$ cat src/rtl/vga_timing_monitor.sv
// vga_timing_monitor: receive-side checker for looped-back VGA. Measures line and
// frame timing from the synchronised sync inputs, declares lock once timing is
// stable, and publishes the bounding box of lit pixels once per frame.
module vga_timing_monitor #(
  parameter int unsigned CNT_W       = 16,
  parameter int unsigned LOCK_FRAMES = 2,
  parameter int unsigned TIMEOUT_CYC = 1048576
) (
  input  logic             clk,
  input  logic             rst_n,
  input  logic             sync_h,
  input  logic             sync_v,
  input  logic [2:0]       vga,
  output logic [CNT_W-1:0] h_total,
  output logic [CNT_W-1:0] h_sync_w,
  output logic [CNT_W-1:0] v_total,
  output logic [CNT_W-1:0] v_sync_w,
  output logic             locked,
  output logic             frame_start,
  output logic             bbox_valid,
  output logic             bbox_empty,
  output logic [CNT_W-1:0] bbox_x_min,
  output logic [CNT_W-1:0] bbox_x_max,
  output logic [CNT_W-1:0] bbox_y_min,
  output logic [CNT_W-1:0] bbox_y_max
);

  localparam int unsigned      TO_W    = $clog2(TIMEOUT_CYC + 1) + 1;
  localparam int unsigned      MC_W    = $clog2(LOCK_FRAMES + 1) + 1;
  localparam logic [CNT_W-1:0] ONE     = CNT_W'(1);
  localparam logic [CNT_W-1:0] MAXV    = '1;
  localparam logic [TO_W-1:0]  TO_LIM  = TO_W'(TIMEOUT_CYC - 1);
  localparam logic [MC_W-1:0]  MC_LOCK = MC_W'(LOCK_FRAMES);

  typedef enum logic [1:0] {S_SEARCH, S_MEASURE, S_LOCKED} state_t;

  function automatic logic [CNT_W-1:0] sat_inc(input logic [CNT_W-1:0] v);
    return (v == MAXV) ? v : v + ONE;
  endfunction

  logic [2:0]       r_h_q, r_v_q;
  logic [2:0]       r_vga_q1, r_vga_q2;
  logic [CNT_W-1:0] r_x, r_y, r_hlow, r_vlow;
  logic [TO_W-1:0]  r_to;
  logic             r_vs_pend;
  logic             r_line_mis;
  logic             r_first;
  logic [MC_W-1:0]  r_match;
  state_t           r_state;
  logic             r_rlit;
  logic [CNT_W-1:0] r_rx_min, r_rx_max, r_ry_min, r_ry_max;

  logic             w_h_dly, w_v_dly, w_ls, w_vfall, w_fs, w_lit, w_to;
  logic [CNT_W-1:0] w_x_cur, w_y_cur;
  logic             w_line_bad, w_frame_bad;
  logic [MC_W-1:0]  w_match_nx;

  // Delayed signals are the 2nd flop; edges compare the 2nd against the 3rd.
  assign w_h_dly = r_h_q[1];
  assign w_v_dly = r_v_q[1];
  assign w_ls    = r_h_q[2] & ~r_h_q[1];
  assign w_vfall = r_v_q[2] & ~r_v_q[1];
  assign w_fs    = w_ls & (r_vs_pend | w_vfall);
  assign w_lit   = |r_vga_q2;
  assign w_to    = !w_ls && (r_to >= TO_LIM);

  // Position of the current clock; r_x/r_y hold the previous clock's value.
  assign w_x_cur = w_ls ? ONE : sat_inc(r_x);
  assign w_y_cur = w_fs ? ONE : (w_ls ? sat_inc(r_y) : r_y);

  // The line closing on this LS is compared with the previously published line.
  assign w_line_bad  = (r_x != h_total) || (r_hlow != h_sync_w) ||
                       (r_x == MAXV) || (r_hlow == MAXV);
  assign w_frame_bad = r_line_mis || w_line_bad || (r_y == MAXV) ||
                       (!r_first && (r_y != v_total));
  assign w_match_nx  = r_match + 1'b1;

  // Input synchronisers plus the third edge-detect stage.
  always_ff @(posedge clk or negedge rst_n) begin
    if (!rst_n) begin
      r_h_q    <= '0;
      r_v_q    <= '0;
      r_vga_q1 <= '0;
      r_vga_q2 <= '0;
    end else begin
      r_h_q    <= {r_h_q[1:0], sync_h};
      r_v_q    <= {r_v_q[1:0], sync_v};
      r_vga_q1 <= vga;
      r_vga_q2 <= r_vga_q1;
    end
  end

  // Pixel/line position, sync-low counters, vsync pending flag, timeout counter.
  always_ff @(posedge clk or negedge rst_n) begin
    if (!rst_n) begin
      r_x       <= '0;
      r_y       <= '0;
      r_hlow    <= '0;
      r_vlow    <= '0;
      r_vs_pend <= 1'b0;
      r_to      <= '0;
    end else begin
      r_x <= w_x_cur;
      r_y <= w_to ? '0 : w_y_cur;
      if (w_ls)
        r_hlow <= ONE;
      else if (!w_h_dly)
        r_hlow <= sat_inc(r_hlow);
      if (w_fs)
        r_vlow <= w_v_dly ? '0 : ONE;
      else if (w_ls && !w_v_dly)
        r_vlow <= sat_inc(r_vlow);
      if (w_fs)
        r_vs_pend <= 1'b0;
      else if (w_vfall)
        r_vs_pend <= 1'b1;
      if (w_ls)
        r_to <= '0;
      else if (r_to != '1)
        r_to <= r_to + 1'b1;
    end
  end

  // Timing measurements and lock FSM.
  always_ff @(posedge clk or negedge rst_n) begin
    if (!rst_n) begin
      r_state     <= S_SEARCH;
      r_match     <= '0;
      r_first     <= 1'b0;
      r_line_mis  <= 1'b0;
      locked      <= 1'b0;
      frame_start <= 1'b0;
      h_total     <= '0;
      h_sync_w    <= '0;
      v_total     <= '0;
      v_sync_w    <= '0;
    end else begin
      frame_start <= w_fs;
      if (w_to) begin
        r_state    <= S_SEARCH;
        r_match    <= '0;
        r_line_mis <= 1'b0;
        locked     <= 1'b0;
        h_total    <= '0;
        h_sync_w   <= '0;
        v_total    <= '0;
        v_sync_w   <= '0;
      end else begin
        if (w_ls) begin
          h_total  <= r_x;
          h_sync_w <= r_hlow;
          if (w_line_bad)
            r_line_mis <= 1'b1;
        end
        // The LS that is also FS closes the old frame: its line check is folded
        // into w_frame_bad and the sticky flag restarts clear for the new frame.
        if (w_fs) begin
          v_total    <= r_y;
          v_sync_w   <= r_vlow;
          r_line_mis <= 1'b0;
          case (r_state)
            S_SEARCH: begin
              r_state <= S_MEASURE;
              r_match <= '0;
              r_first <= 1'b1;
              locked  <= 1'b0;
            end
            S_MEASURE: begin
              r_first <= 1'b0;
              if (w_frame_bad) begin
                r_match <= '0;
              end else begin
                r_match <= w_match_nx;
                if (w_match_nx >= MC_LOCK) begin
                  r_state <= S_LOCKED;
                  locked  <= 1'b1;
                end
              end
            end
            S_LOCKED: begin
              if (w_frame_bad) begin
                r_state <= S_MEASURE;
                r_match <= '0;
                locked  <= 1'b0;
              end
            end
            default: begin
              r_state <= S_SEARCH;
              locked  <= 1'b0;
            end
          endcase
        end
      end
    end
  end

  // Running lit-pixel box, published and restarted at each frame start.
  always_ff @(posedge clk or negedge rst_n) begin
    if (!rst_n) begin
      r_rlit     <= 1'b0;
      r_rx_min   <= '0;
      r_rx_max   <= '0;
      r_ry_min   <= '0;
      r_ry_max   <= '0;
      bbox_valid <= 1'b0;
      bbox_empty <= 1'b1;
      bbox_x_min <= '0;
      bbox_x_max <= '0;
      bbox_y_min <= '0;
      bbox_y_max <= '0;
    end else begin
      bbox_valid <= w_fs;
      if (w_to) begin
        r_rlit     <= 1'b0;
        bbox_empty <= 1'b1;
        bbox_x_min <= '0;
        bbox_x_max <= '0;
        bbox_y_min <= '0;
        bbox_y_max <= '0;
      end else if (w_fs) begin
        bbox_empty <= !r_rlit;
        bbox_x_min <= r_rlit ? r_rx_min : '0;
        bbox_x_max <= r_rlit ? r_rx_max : '0;
        bbox_y_min <= r_rlit ? r_ry_min : '0;
        bbox_y_max <= r_rlit ? r_ry_max : '0;
        r_rlit     <= w_lit;
        r_rx_min   <= w_lit ? w_x_cur : '0;
        r_rx_max   <= w_lit ? w_x_cur : '0;
        r_ry_min   <= w_lit ? w_y_cur : '0;
        r_ry_max   <= w_lit ? w_y_cur : '0;
      end else if (w_lit) begin
        r_rlit <= 1'b1;
        if (!r_rlit) begin
          r_rx_min <= w_x_cur;
          r_rx_max <= w_x_cur;
          r_ry_min <= w_y_cur;
          r_ry_max <= w_y_cur;
        end else begin
          if (w_x_cur < r_rx_min) r_rx_min <= w_x_cur;
          if (w_x_cur > r_rx_max) r_rx_max <= w_x_cur;
          if (w_y_cur < r_ry_min) r_ry_min <= w_y_cur;
          if (w_y_cur > r_ry_max) r_ry_max <= w_y_cur;
        end
      end
    end
  end

endmodule

$ cat config.mk
export PLATFORM = asap7
export DESIGN_NAME = vga_timing_monitor
export DESIGN_NICKNAME = d
export VERILOG_FILES = /design/src/rtl/vga_timing_monitor.sv
export SDC_FILE = /design/constraint.sdc
export NUM_CORES = 1
export LEC_CHECK = 0
export BUFFER_PORTS_ARGS = -buffer_cell BUFx2_ASAP7_75t_R
export CORE_AREA = 1 1 33.2 27
export CORNER = BC
export CTS_BUF_LIST = BUFx4_ASAP7_75t_R BUFx8_ASAP7_75t_R BUFx16f_ASAP7_75t_R
export DETAILED_ROUTE_END_ITERATION = 8
export DIE_AREA = 0 0 34.2 28
export GPL_TIMING_DRIVEN = 0
export HOLD_SLACK_MARGIN = 3.0
export PLACE_DENSITY = 0.59
export SYNTH_ARGS = -nofsm -noshare
export SYNTH_HDL_FRONTEND = slang
export SYNTH_SLANG_ARGS = --single-unit
$ cat constraint.sdc
# times in ps, capacitances in fF
create_clock -name clk -period 530 [get_ports clk]
set_clock_uncertainty 20 [all_clocks]
set_input_delay 0 -clock clk [delete_from_list [all_inputs] [get_ports clk]]
set_output_delay 0 -clock clk [all_outputs]
set_load 5 [all_outputs]
==> results.tsv, run 1 <==
metric	value	unit
grtUsageTotal	0.0749	
setup_viol	0	
synth_flop_cell	DFFASRHQNx1	
period_share	0.816	
cts_buffers	17	
cpMostUsedCell	BUFx6f	
clock_latency	70	ps
layout-drive-gt1-share	0.310	
first_pass_iters	3	
first_iter_violations	481	
diodes	0	
place_area	278	um^2
num_io_pins	139	
grt_pass1_wl	9260	um
drc_errors	0	
grt_setup_unrepaired	false	
hold_violations	0	
synth-seq-cells	301	
cts.sinks	301	
dp_hpwl	4670	um
routabilityCongestion	0.578	
ys_warn_count	1	
internal_power	1.48	mW
num_rows	96	
cts_setup_buffers	0	
setup_slack	97.8	ps
slew_viol_final	0	
grt_max_degree	83	
avgSynthCellArea	0.153	um^2
critPathSlowestCell	DFFASRHQNx1	
power.density	8410	nW/um^2
die_y	28	um
initial_core_util	0.297	
critical-path-max-stage-delay	45	ps
slew_headroom	0.157	
end_kind	flop	
cp.required	561	ps
die_area	958	um^2
swShare	0.390	
yosys.area.top_type	DFFASRHQNx1	
vias	17900	
pwr-share-seq	0.365	
final_area	288	um^2
start_kind	flop	
pre_cts_ws	109	ps
path_cells	BUFx6f -> OR4x2 -> OR4x1 -> BUFx6f -> BUFx12f -> OAI21x1 -> AND2x2 -> XNOR2x2 -> OR5x1 -> OA211x2 -> AO221x1 -> BUFx6f -> BUFx12f -> NAND2x1 -> OA21x2	
crit_type	reg -> reg	
syn2layout_area_growth	16.6	%
h-tree-depth	1	
overflow	0	
cts_tree	built	
p_switching	0.945	mW
synth_cells	1618	
synth_area_leaders	DFFASRHQNx1 (46%), OAI22x1 (5.9%), INVx1 (3.9%)	
n_fill_cell	3906	
syn_area	247	um^2
synth.yosys.seq_area_share	0.462	
worstMarginPinSlew	270	ps
status	finished, final reports clean	
finalWirelength	6160	um
drtAntennaViolNets	0	
peakVddDrop	3.97	mV
cp.arrival	464	ps
ys_types	54	
cts.path.max_buffers	3	
grt_pass1_vias	15700	
holdBufCountCts	53	
leakagePower	145	nW
cts.clk_slew.worst_paths	23	ps
dieWidth	34.2	um
synth_top_area_frac	0.462	
async_flop_share	1.00	
clkPwrFrac	0.245	
max_freq	2310	MHz
routedWlPerCell	2.59	um
fin_nets	2138	
p_comb_frac	0.390	
min-delay-path-class	in -> reg	
root_buffer	BUFx8	
cap_violations	0	
path_max_fanout	10	
min_period	432	ps
core	833	um^2
routed_via_density	7.53	
portBuffers	138	
## logic make-up after synthesis
logic type	after synthesis	share of synthesized area
and+or+nand+nor	450	0.173
AOI/OAI and AO/OA	424	0.216
buffers and inverters	346	0.0867
DFF	301	0.462
xor gates and xnor gates	87	0.0568
adders and majority gates	9	0.00478
other	1	0.000177
## power groups by stage
stage / sequential [mW] / clock, mW / combinational, mW
2_1_floorplan: 0.874 / 0 / 0.759
3_5_place_dp: 0.901 / 0 / 0.935
6_report: 0.885 / 0.594 / 0.946
4_1_cts: 0.887 / 0.603 / 0.947
3_3_place_gp: 0.905 / 0 / 0.927
5_1_grt: 0.894 / 0.627 / 0.985
## worst paths after layout
kind,start,endpoint,slack [ps],depth (start not counted)
setup / recovery,r_y[0],r_ry_max[12],98,15
hold / removal,sync_h,r_h_q[0],8,9
setup reg to reg,r_y[0],r_ry_max[12],98,15
hold reg to reg,r_vga_q1[1],r_vga_q2[1],11,1
max in group asynchronous,rst_n,v_sync_w[9],345,11
min in group asynchronous,rst_n,r_rx_max[14],18,10
## cells in the mapped netlist, types with 21 or more instances
cell type	instances
NAND2x1	55
OR5x1	26
OA211x2	21
XNOR2x2	36
OAI22x1	100
BUFx6f	21
AO21x1	73
NOR2x1	47
AND2x2	51
BUFx2	76
OR2x2	39
OR3x1	71
INVx1	221
OR4x1	45
XOR2x2	46
DFFASRHQNx1	301
OA21x2	61
OAI21x1	53
AND3x1	70
## sequential cells by signal, summed over array words and instances (netlist names), 3 cells and up
name	cells
bbox_y_max	16
r_rx_min	16
v_sync_w	16
h_sync_w	16
r_y	16
r_vlow	16
r_x	16
r_rx_max	16
h_total	16
bbox_x_max	16
r_vga_q2	3
bbox_x_min	16
r_to	22
r_hlow	16
r_vga_q1	3
r_match	3
v_total	16
r_v_q	3
bbox_y_min	16
r_ry_max	16
r_ry_min	16
r_h_q	3
## per-stage QoR
stage,hold slack (ps),util,instances,power (mW),TNS (ps)
2_1_floorplan,-45.8,-,1918,1.63,0
3_5_place_dp,-18.8,0.334,2300,1.84,0
5_1_grt,6.75,0.346,2380,2.51,0
4_1_cts,4.25,0.346,2380,2.44,0
3_3_place_gp,-18.7,0.333,2297,1.83,-20.5
6_report,7.54,0.346,2380,2.42,0
## cells in the final DEF (no fill, tap or decap), types with 15 or more instances in the layout
| cell type | count |
|---|---|
| XNOR2x2 | 36 |
| OR2x2 | 39 |
| BUFx2 | 265 |
| NAND2x1 | 55 |
| AND3x1 | 70 |
| DFFASRHQNx1 | 301 |
| NOR2x1 | 47 |
| BUFx3 | 15 |
| INVx1 | 221 |
| OA211x2 | 21 |
| OAI22x1 | 100 |
| OA21x2 | 61 |
| AND2x2 | 51 |
| OR3x1 | 71 |
| AO221x1 | 20 |
| OAI21x1 | 53 |
| BUFx6f | 22 |
| BUFx16f | 17 |
| XOR2x2 | 46 |
| OR5x1 | 26 |
| AOI21x1 | 19 |
| AO21x1 | 73 |
| TIEHIx1 | 301 |
| OR4x1 | 45 |
## worst max-delay path: cells and delay by family (launching register included)
family / cells / cell delay [ps]
compound gates: 4 / 80
xor+xnor: 1 / 28
simple gates: 5 / 142
buf+inv: 5 / 86
flops: 1 / 45
## per-layer routing
layer / part of all wire / vias to the layer above / wire [um] / GRT usage
M5: 0.017 / 2 / 103 / 0.00747
M4: 0.088 / 127 / 544 / 0.0177
M1: - / 6303 / - / -
M7: 0 / - / 0 / 0
M3: 0.48 / 1028 / 2960 / 0.149
M6: 0.00016 / 0 / 1 / 0
M2: 0.41 / 10500 / 2560 / 0.191
## final cells by class
cell class / count / area [um^2] / area share
Sequential cell: 301 / 114 / 0.396
Multi-Input combinational cell: 970 / 111 / 0.387
Timing Repair Buffer: 194 / 15.1 / 0.0523
Tie cell: 301 / 13.2 / 0.0457
Buffer: 123 / 11.6 / 0.0404
Inverter: 223 / 9.78 / 0.0340
Tap cell: 241 / 7.03 / 0.0244
Clock buffer: 21 / 5.50 / 0.0191
Clock inverter: 6 / 0.408 / 0.00142
Note: power is estimated with default switching activity, not from simulation.
==> run 2: changes to the inputs <==
ABC_AREA = 1   (was not set)
CORE_AREA = 1 1 34.5 28   (was 1 1 33.2 27)
DIE_AREA = 0 0 35.5 29   (was 0 0 34.2 28)
clock period = 441 ps   (was 530 ps; I/O delays follow)
==> run 2 against run 1 <==
Effect of this change:
- critical path depth rose by 4
- die area rose by 7.5%
- critical endpoint is now r_ry_max[5]
- core utilization barely moved
- setup slack got worse by 84 ps
- non-clock buffer count fell by 33
- clock power rose by 31%
- combinational power rose by 48%
- global-route usage barely moved
- design area rose by 7.2%
- maximum frequency rose by 1.1%
- largest power group unchanged
- synthesized cell count rose by 16%
- power rose by 26%
==> results.tsv, run 2 <==
metric	value	unit	change
seqCellArea	114	um^2	unchanged
utilization	0.346		about the same
wl_m3	3030	um	+2.5%
final_common_cell	INVx1		
portBuffers	138		unchanged
synth_flop_cell	DFFASRHQNx1		
leakagePower	161	nW	+12%
start_kind	flop		
first_iter_violations	415		-14%
synth_most_common_cell	INVx1		
h-tree-depth	1		unchanged
synth.yosys.seq_area_share	0.429		-0.0334
min_period	428	ps	-4.64 ps
n_fill_cell	4207		+7.7%
fin_nets	2401		+12%
routedWlPerCell	2.45	um	-5.6%
cts.clk_slew.worst_paths	14	ps	-10 ps
synth-seq-cells	301		unchanged
die_y	29	um	+3.6%
ys_types	49		-9.3%
totalPowerFinal	3.06	mW	+26%
cts_buffers	18		+1
place_inst	2565		+12%
grt_setup_unrepaired	false		
first_pass_iters	4		+1
whs	10.4	ps	+2.90 ps
routabilityCongestion	0.579		+0.19%
die_area	1030	um^2	+7.5%
m4RoutedLength	600	um	+10%
worstMarginPinSlew	199	ps	-70.5 ps
crit_type	reg -> reg		
dieWidth	35.5	um	+3.8%
multi_input_area	127	um^2	+14%
root_buffer	BUFx8		
ys_warn_count	1		unchanged
drtAntennaViolNets	0		unchanged
num_rows	99		+3.1%
syn_area	266	um^2	+7.8%
slew_viol_final	0		unchanged
setup_viol	0		unchanged
cts.sinks	301		unchanged
grt_max_degree	90		+8.4%
yosys.area.top_type	DFFASRHQNx1		
grt_pass1_wl	9810	um	+6.0%
place_area	298	um^2	+7.1%
synth_area_leaders	DFFASRHQNx1 (43%), NAND2x1 (6.2%), OAI21x1 (6.1%)		
initial_core_util	0.298		+0.00138
status	finished, final reports clean		
slew_headroom	0.378		+0.220
fin_setup_tns	0	ps	unchanged
hold_violations	0		unchanged
final_cell_mix	INVx1 (366), DFFASRHQNx1 (301), TIEHIx1 (301)		
layout-drive-gt1-share	0.252		-0.0575
cap_violations	0		unchanged
finalWirelength	6490	um	+5.2%
drc_errors	0		unchanged
grtUsageTotal	0.0749		about the same
cts_tree	built		
diodes	0		unchanged
syn2layout_area_growth	16.0	%	
synth_cells	1875		+16%
core	893	um^2	+7.3%
end_kind	flop		
min-delay-path-class	in -> async		
synthTopCellsByCount	INVx1 (366), DFFASRHQNx1 (301), NAND2x1 (188)		
largest_reg_flops	22		unchanged
fin_cells	2652		+11%
num_io_pins	139		unchanged
synth_top_area_frac	0.429		-0.0334
path_max_fanout	10		unchanged
routed_via_density	7.10		-5.7%
wl_m2	2740	um	+7.0%
async_flop_share	1.00		unchanged
power.density	9920	nW/um^2	+18%
setup_slack	13.4	ps	-84.4 ps
largest-register	r_to		
clock_latency	71	ps	about the same
overflow	0		unchanged
cp.arrival	462	ps	-2 ps
vias	18800		+5.1%
peakVddDrop	4.84	mV	+22%
avgSynthCellArea	0.142	um^2	-7.0%
max_freq	2340	MHz	+1.1%
grt_pass1_vias	17000		+7.9%
pre_cts_ws	18.8	ps	-89.9 ps
dp_hpwl	5070	um	+8.5%
period_share	0.970		+0.154
cp.required	475	ps	-86 ps
cts.path.max_buffers	3		unchanged
final_area	309	um^2	+7.2%
## run 2: cell types whose count changed after synthesis, moves of 34 or more
cell,delta
INVx1,+145
NAND2x1,+133
AO32x1,+116
OAI22x1,-96
OAI21x1,+86
OR3x1,-70
AOI21x1,+58
NAND2x2,+58
NAND3x1,+55
NOR2x1,+54
OA21x2,-44
OR4x1,-42
OR2x2,-36
AO21x1,-34
## run 2: layout make-up
class / count / area share
Multi-Input combinational cell: 1102 / 0.410
Tie cell: 301 / 0.0426
Buffer: 85 / 0.0264
Tap cell: 248 / 0.0234
Clock inverter: 7 / 0.00184
Sequential cell: 301 / 0.369
Clock buffer: 23 / 0.0199
Timing Repair Buffer: 199 / 0.0505
Inverter: 386 / 0.0561
## run 2: cells by family after synthesis
logic type	Yosys count	synth area share
compound gates	425	0.183
flops	301	0.429
xor+xnor	81	0.0490
fa+ha+maj	9	0.00444
simple gates	587	0.239
other cells	1	0.000164
buf+inv	471	0.0957
## run 2: critical path, stage by stage (launching register included)
cell,delay (ps)
DFFASRHQNx1,59
NOR2x1,23
NAND2x2,16
INVx1,12
NAND2x2,21
NOR2x2,22
NAND2x1,17
AND3x1,21
BUFx3,20
XOR2x2,24
NAND2x1,13
NOR2x2,13
INVx2,8
NOR2x2,11
NAND2x1,12
NAND2x1,8
AOI21x1,31
BUFx6f,27
OAI21x1,12
NAND2x2,11
## run 2: repair_timing
item | in CTS | in global routing
gates resized for setup | 0 | 0
setup endpoints to repair | 0 | 7
hold buffers | 54 | 0
setup buffers | 0 | 3
hold endpoints to repair | 174 | 0
## run 2: path summary, 6_finish.rpt
path	startpoint	end	slack, ps	cells after the start
setup reg to reg	r_y[5]	r_ry_max[5]	13	19
min in group clk	r_vga_q1[0]	r_vga_q2[0]	11	1
max in group asynchronous	rst_n	r_x[7]	220	13
hold / removal	rst_n	r_v_q[0]	10	10
setup / recovery	r_y[5]	r_ry_max[5]	13	19
hold reg to reg	r_vga_q1[0]	r_vga_q2[0]	11	1
## run 2: where the power goes
part	internal, mW	switching (mW)
clock	0.397	0.380
sequential	0.809	0.0783
combinational	0.503	0.898
total	1.71	1.36
## run 2: routing by layer
| layer | track usage | vias to the layer above |
|---|---|---|
| M1 | - | 6783 |
| M2 | 0.193 | 10900 |
| M3 | 0.148 | 1029 |
| M4 | 0.0165 | 122 |
| M5 | 0.00791 | 2 |
| M6 | 0 | 0 |
| M7 | 0 | - |
==> run 3: changes to the inputs <==
CTS_BUF_LIST = BUFx4_ASAP7_75t_R   (was BUFx4_ASAP7_75t_R BUFx8_ASAP7_75t_R BUFx16f_ASAP7_75t_R)
==> run 3 against run 2 <==
Effect of this change:
- clock power rose by 3.5%
- sequential share of layout area fell by 0.25 points
- wire length rose by 1.3%
- clock-buffer cell count rose by 53
- register-to-register slack got worse by 2 ps
- largest cell class unchanged
- maximum frequency fell by 0.40%
- flip-flop and latch count did not move
- critical endpoint is now r_ry_max[9]
- design area rose by 0.69%
==> results.tsv, run 3 (synthesized netlist as in run 2, its figures left out) <==
metric	value	unit	change
diodes	0		unchanged
max_freq	2330	MHz	-0.40%
cts.sinks	301		unchanged
critPathSlowestCell	DFFASRHQNx1		
crit_type	reg -> reg		
period_share	0.973		+0.00390
cp.arrival	472	ps	+10 ps
vias	19100		+1.7%
final_cell_mix	INVx1 (366), DFFASRHQNx1 (301), TIEHIx1 (301)		
finalWirelength	6570	um	+1.3%
utilization	0.348		+0.00238
pre_cts_ws	18.8	ps	unchanged
cts.clk_slew.worst_paths	15	ps	about the same
largest_reg_flops	22		unchanged
cpMostUsedCell	NAND2x1		
cts_tree	built		
ctsResizeCount	0		unchanged
initial_core_util	0.298		unchanged
largest-register	r_to		
worstSetupStartpoint	r_y[5]		
path_cells	NOR2x1 -> NAND2x2 -> INVx1 -> NAND2x2 -> NOR2x2 -> NAND2x1 -> AND3x1 -> BUFx3 -> XOR2x2 -> NAND2x1 -> NOR2x2 -> INVx2 -> NOR2x2 -> NAND2x1 -> NAND2x1 -> AOI21x1 -> BUFx6f -> OAI21x1 -> NAND2x2		
start_kind	flop		
num_rows	99		unchanged
slew_viol_final	0		unchanged
setup_viol	0		unchanged
whs	11.6	ps	+1.13 ps
h-tree-depth	2		+1
num_io_pins	139		unchanged
slew_headroom	0.346		-0.0314
drc_errors	0		unchanged
min_period	429	ps	+1.72 ps
leakagePower	161	nW	about the same
clock_latency	79	ps	+8 ps
place_inst	2565		unchanged
grtUsageTotal	0.0766		+0.00170
core	893	um^2	unchanged
portBuffers	138		unchanged
first_iter_violations	373		-10%
peakVddDrop	4.92	mV	+1.7%
root_buffer	BUFx4		
cap_violations	0		unchanged
setup_slack	11.7	ps	-1.72 ps
grt_max_degree	90		unchanged
final_area	311	um^2	+0.69%
worstMarginPinSlew	209	ps	+10.1 ps
grt_setup_unrepaired	false		
dieWidth	35.5	um	unchanged
syn2layout_area_growth	16.8	%	
end_kind	flop		
power.density	9950	nW/um^2	+0.27%
layout-drive-gt1-share	0.272		+0.0191
cp.required	483	ps	+8 ps
dp_hpwl	5070	um	unchanged
cts_buffers	52		+34
place_area	298	um^2	unchanged
routed_via_density	7.05		-0.62%
fin_nets	2441		+1.7%
path_max_fanout	10		unchanged
drtAntennaViolNets	0		unchanged
grt_pass1_wl	9950	um	+1.4%
final_common_cell	INVx1		
critical-path-max-stage-delay	60	ps	about the same
totalPowerFinal	3.09	mW	+0.96%
hold_violations	0		unchanged
grt_pass1_vias	17300		+2.2%
die_area	1030	um^2	unchanged
fin_setup_tns	0	ps	unchanged
die_y	29	um	unchanged
routedWlPerCell	2.42	um	-1.1%
r2r-start	r_y[5]		
worstHoldStart	r_vga_q1[1]		
fin_cells	2715		+2.4%
cts.path.max_buffers	3		unchanged
min-delay-path-class	reg -> reg		
first_pass_iters	4		unchanged
n_fill_cell	4269		+1.5%
routabilityCongestion	0.579		unchanged
overflow	0		unchanged
status	finished, final reports clean		
## run 3: cell types whose count changed in the layout (fill, tap and decap cells not counted)
cell / delta
INVx4: -4
INVx2: +9
BUFx2: +6
BUFx16f: -16
INVx5: -1
BUFx4: +73
BUFx8: -4
## run 3: layout make-up
cell class / instances / area, um^2 / area share
buffer: 85 / 8.15 / 0.0262
clock buffer: 76 / 7.76 / 0.0249
clock inverter: 11 / 0.642 / 0.00206
inverter: 386 / 17.3 / 0.0557
multi-input combinational: 1102 / 127 / 0.407
sequential: 301 / 114 / 0.367
tap: 248 / 7.23 / 0.0232
tie: 301 / 13.2 / 0.0423
timing repair buffer: 205 / 16.1 / 0.0516
## run 3: what timing repair did
item / 4_1_cts / 5_1_grt
hold buffers: 59 / 1
setup buffers: 0 / 3
endpoints found under the hold margin: 217 / 1
setup endpoints to repair: 0 / 9
## run 3: path summary, 6_finish.rpt
path                                    end  slack [ps]  depth (start not counted)
worst max-delay path            r_ry_max[9]          12                         19
worst min-delay path            r_vga_q2[1]          12                          1
worst max register to register  r_ry_max[9]          12                         19
worst min register to register  r_vga_q2[1]          12                          1
max in group asynchronous        h_total[4]         212                         14
min in group asynchronous          r_v_q[0]          13                         11
## run 3: power breakdown
part | internal (mW) | total, mW | switching (mW)
registers | 0.809 | 0.888 | 0.0786
logic | 0.504 | 1.40 | 0.899
clock network | 0.413 | 0.803 | 0.390
## run 3: worst max-delay path, delay by kind of cell (launching register included)
kind                   cells  cell delay [ps]
XOR/XNOR                   1               24
flip-flops                 1               60
AND/OR/NAND/NOR           12              186
AO/OA/AOI/OAI              2               43
buffers and inverters      4               67
## run 3: routing by layer
metal	wire length, um	global-route usage	vias to the layer above
M2	2740	0.194	11000
M7	0	0	-
M1	-	-	6887
M4	658	0.0205	160
M6	0	0	0
M3	3020	0.148	1069
M5	153	0.0133	2
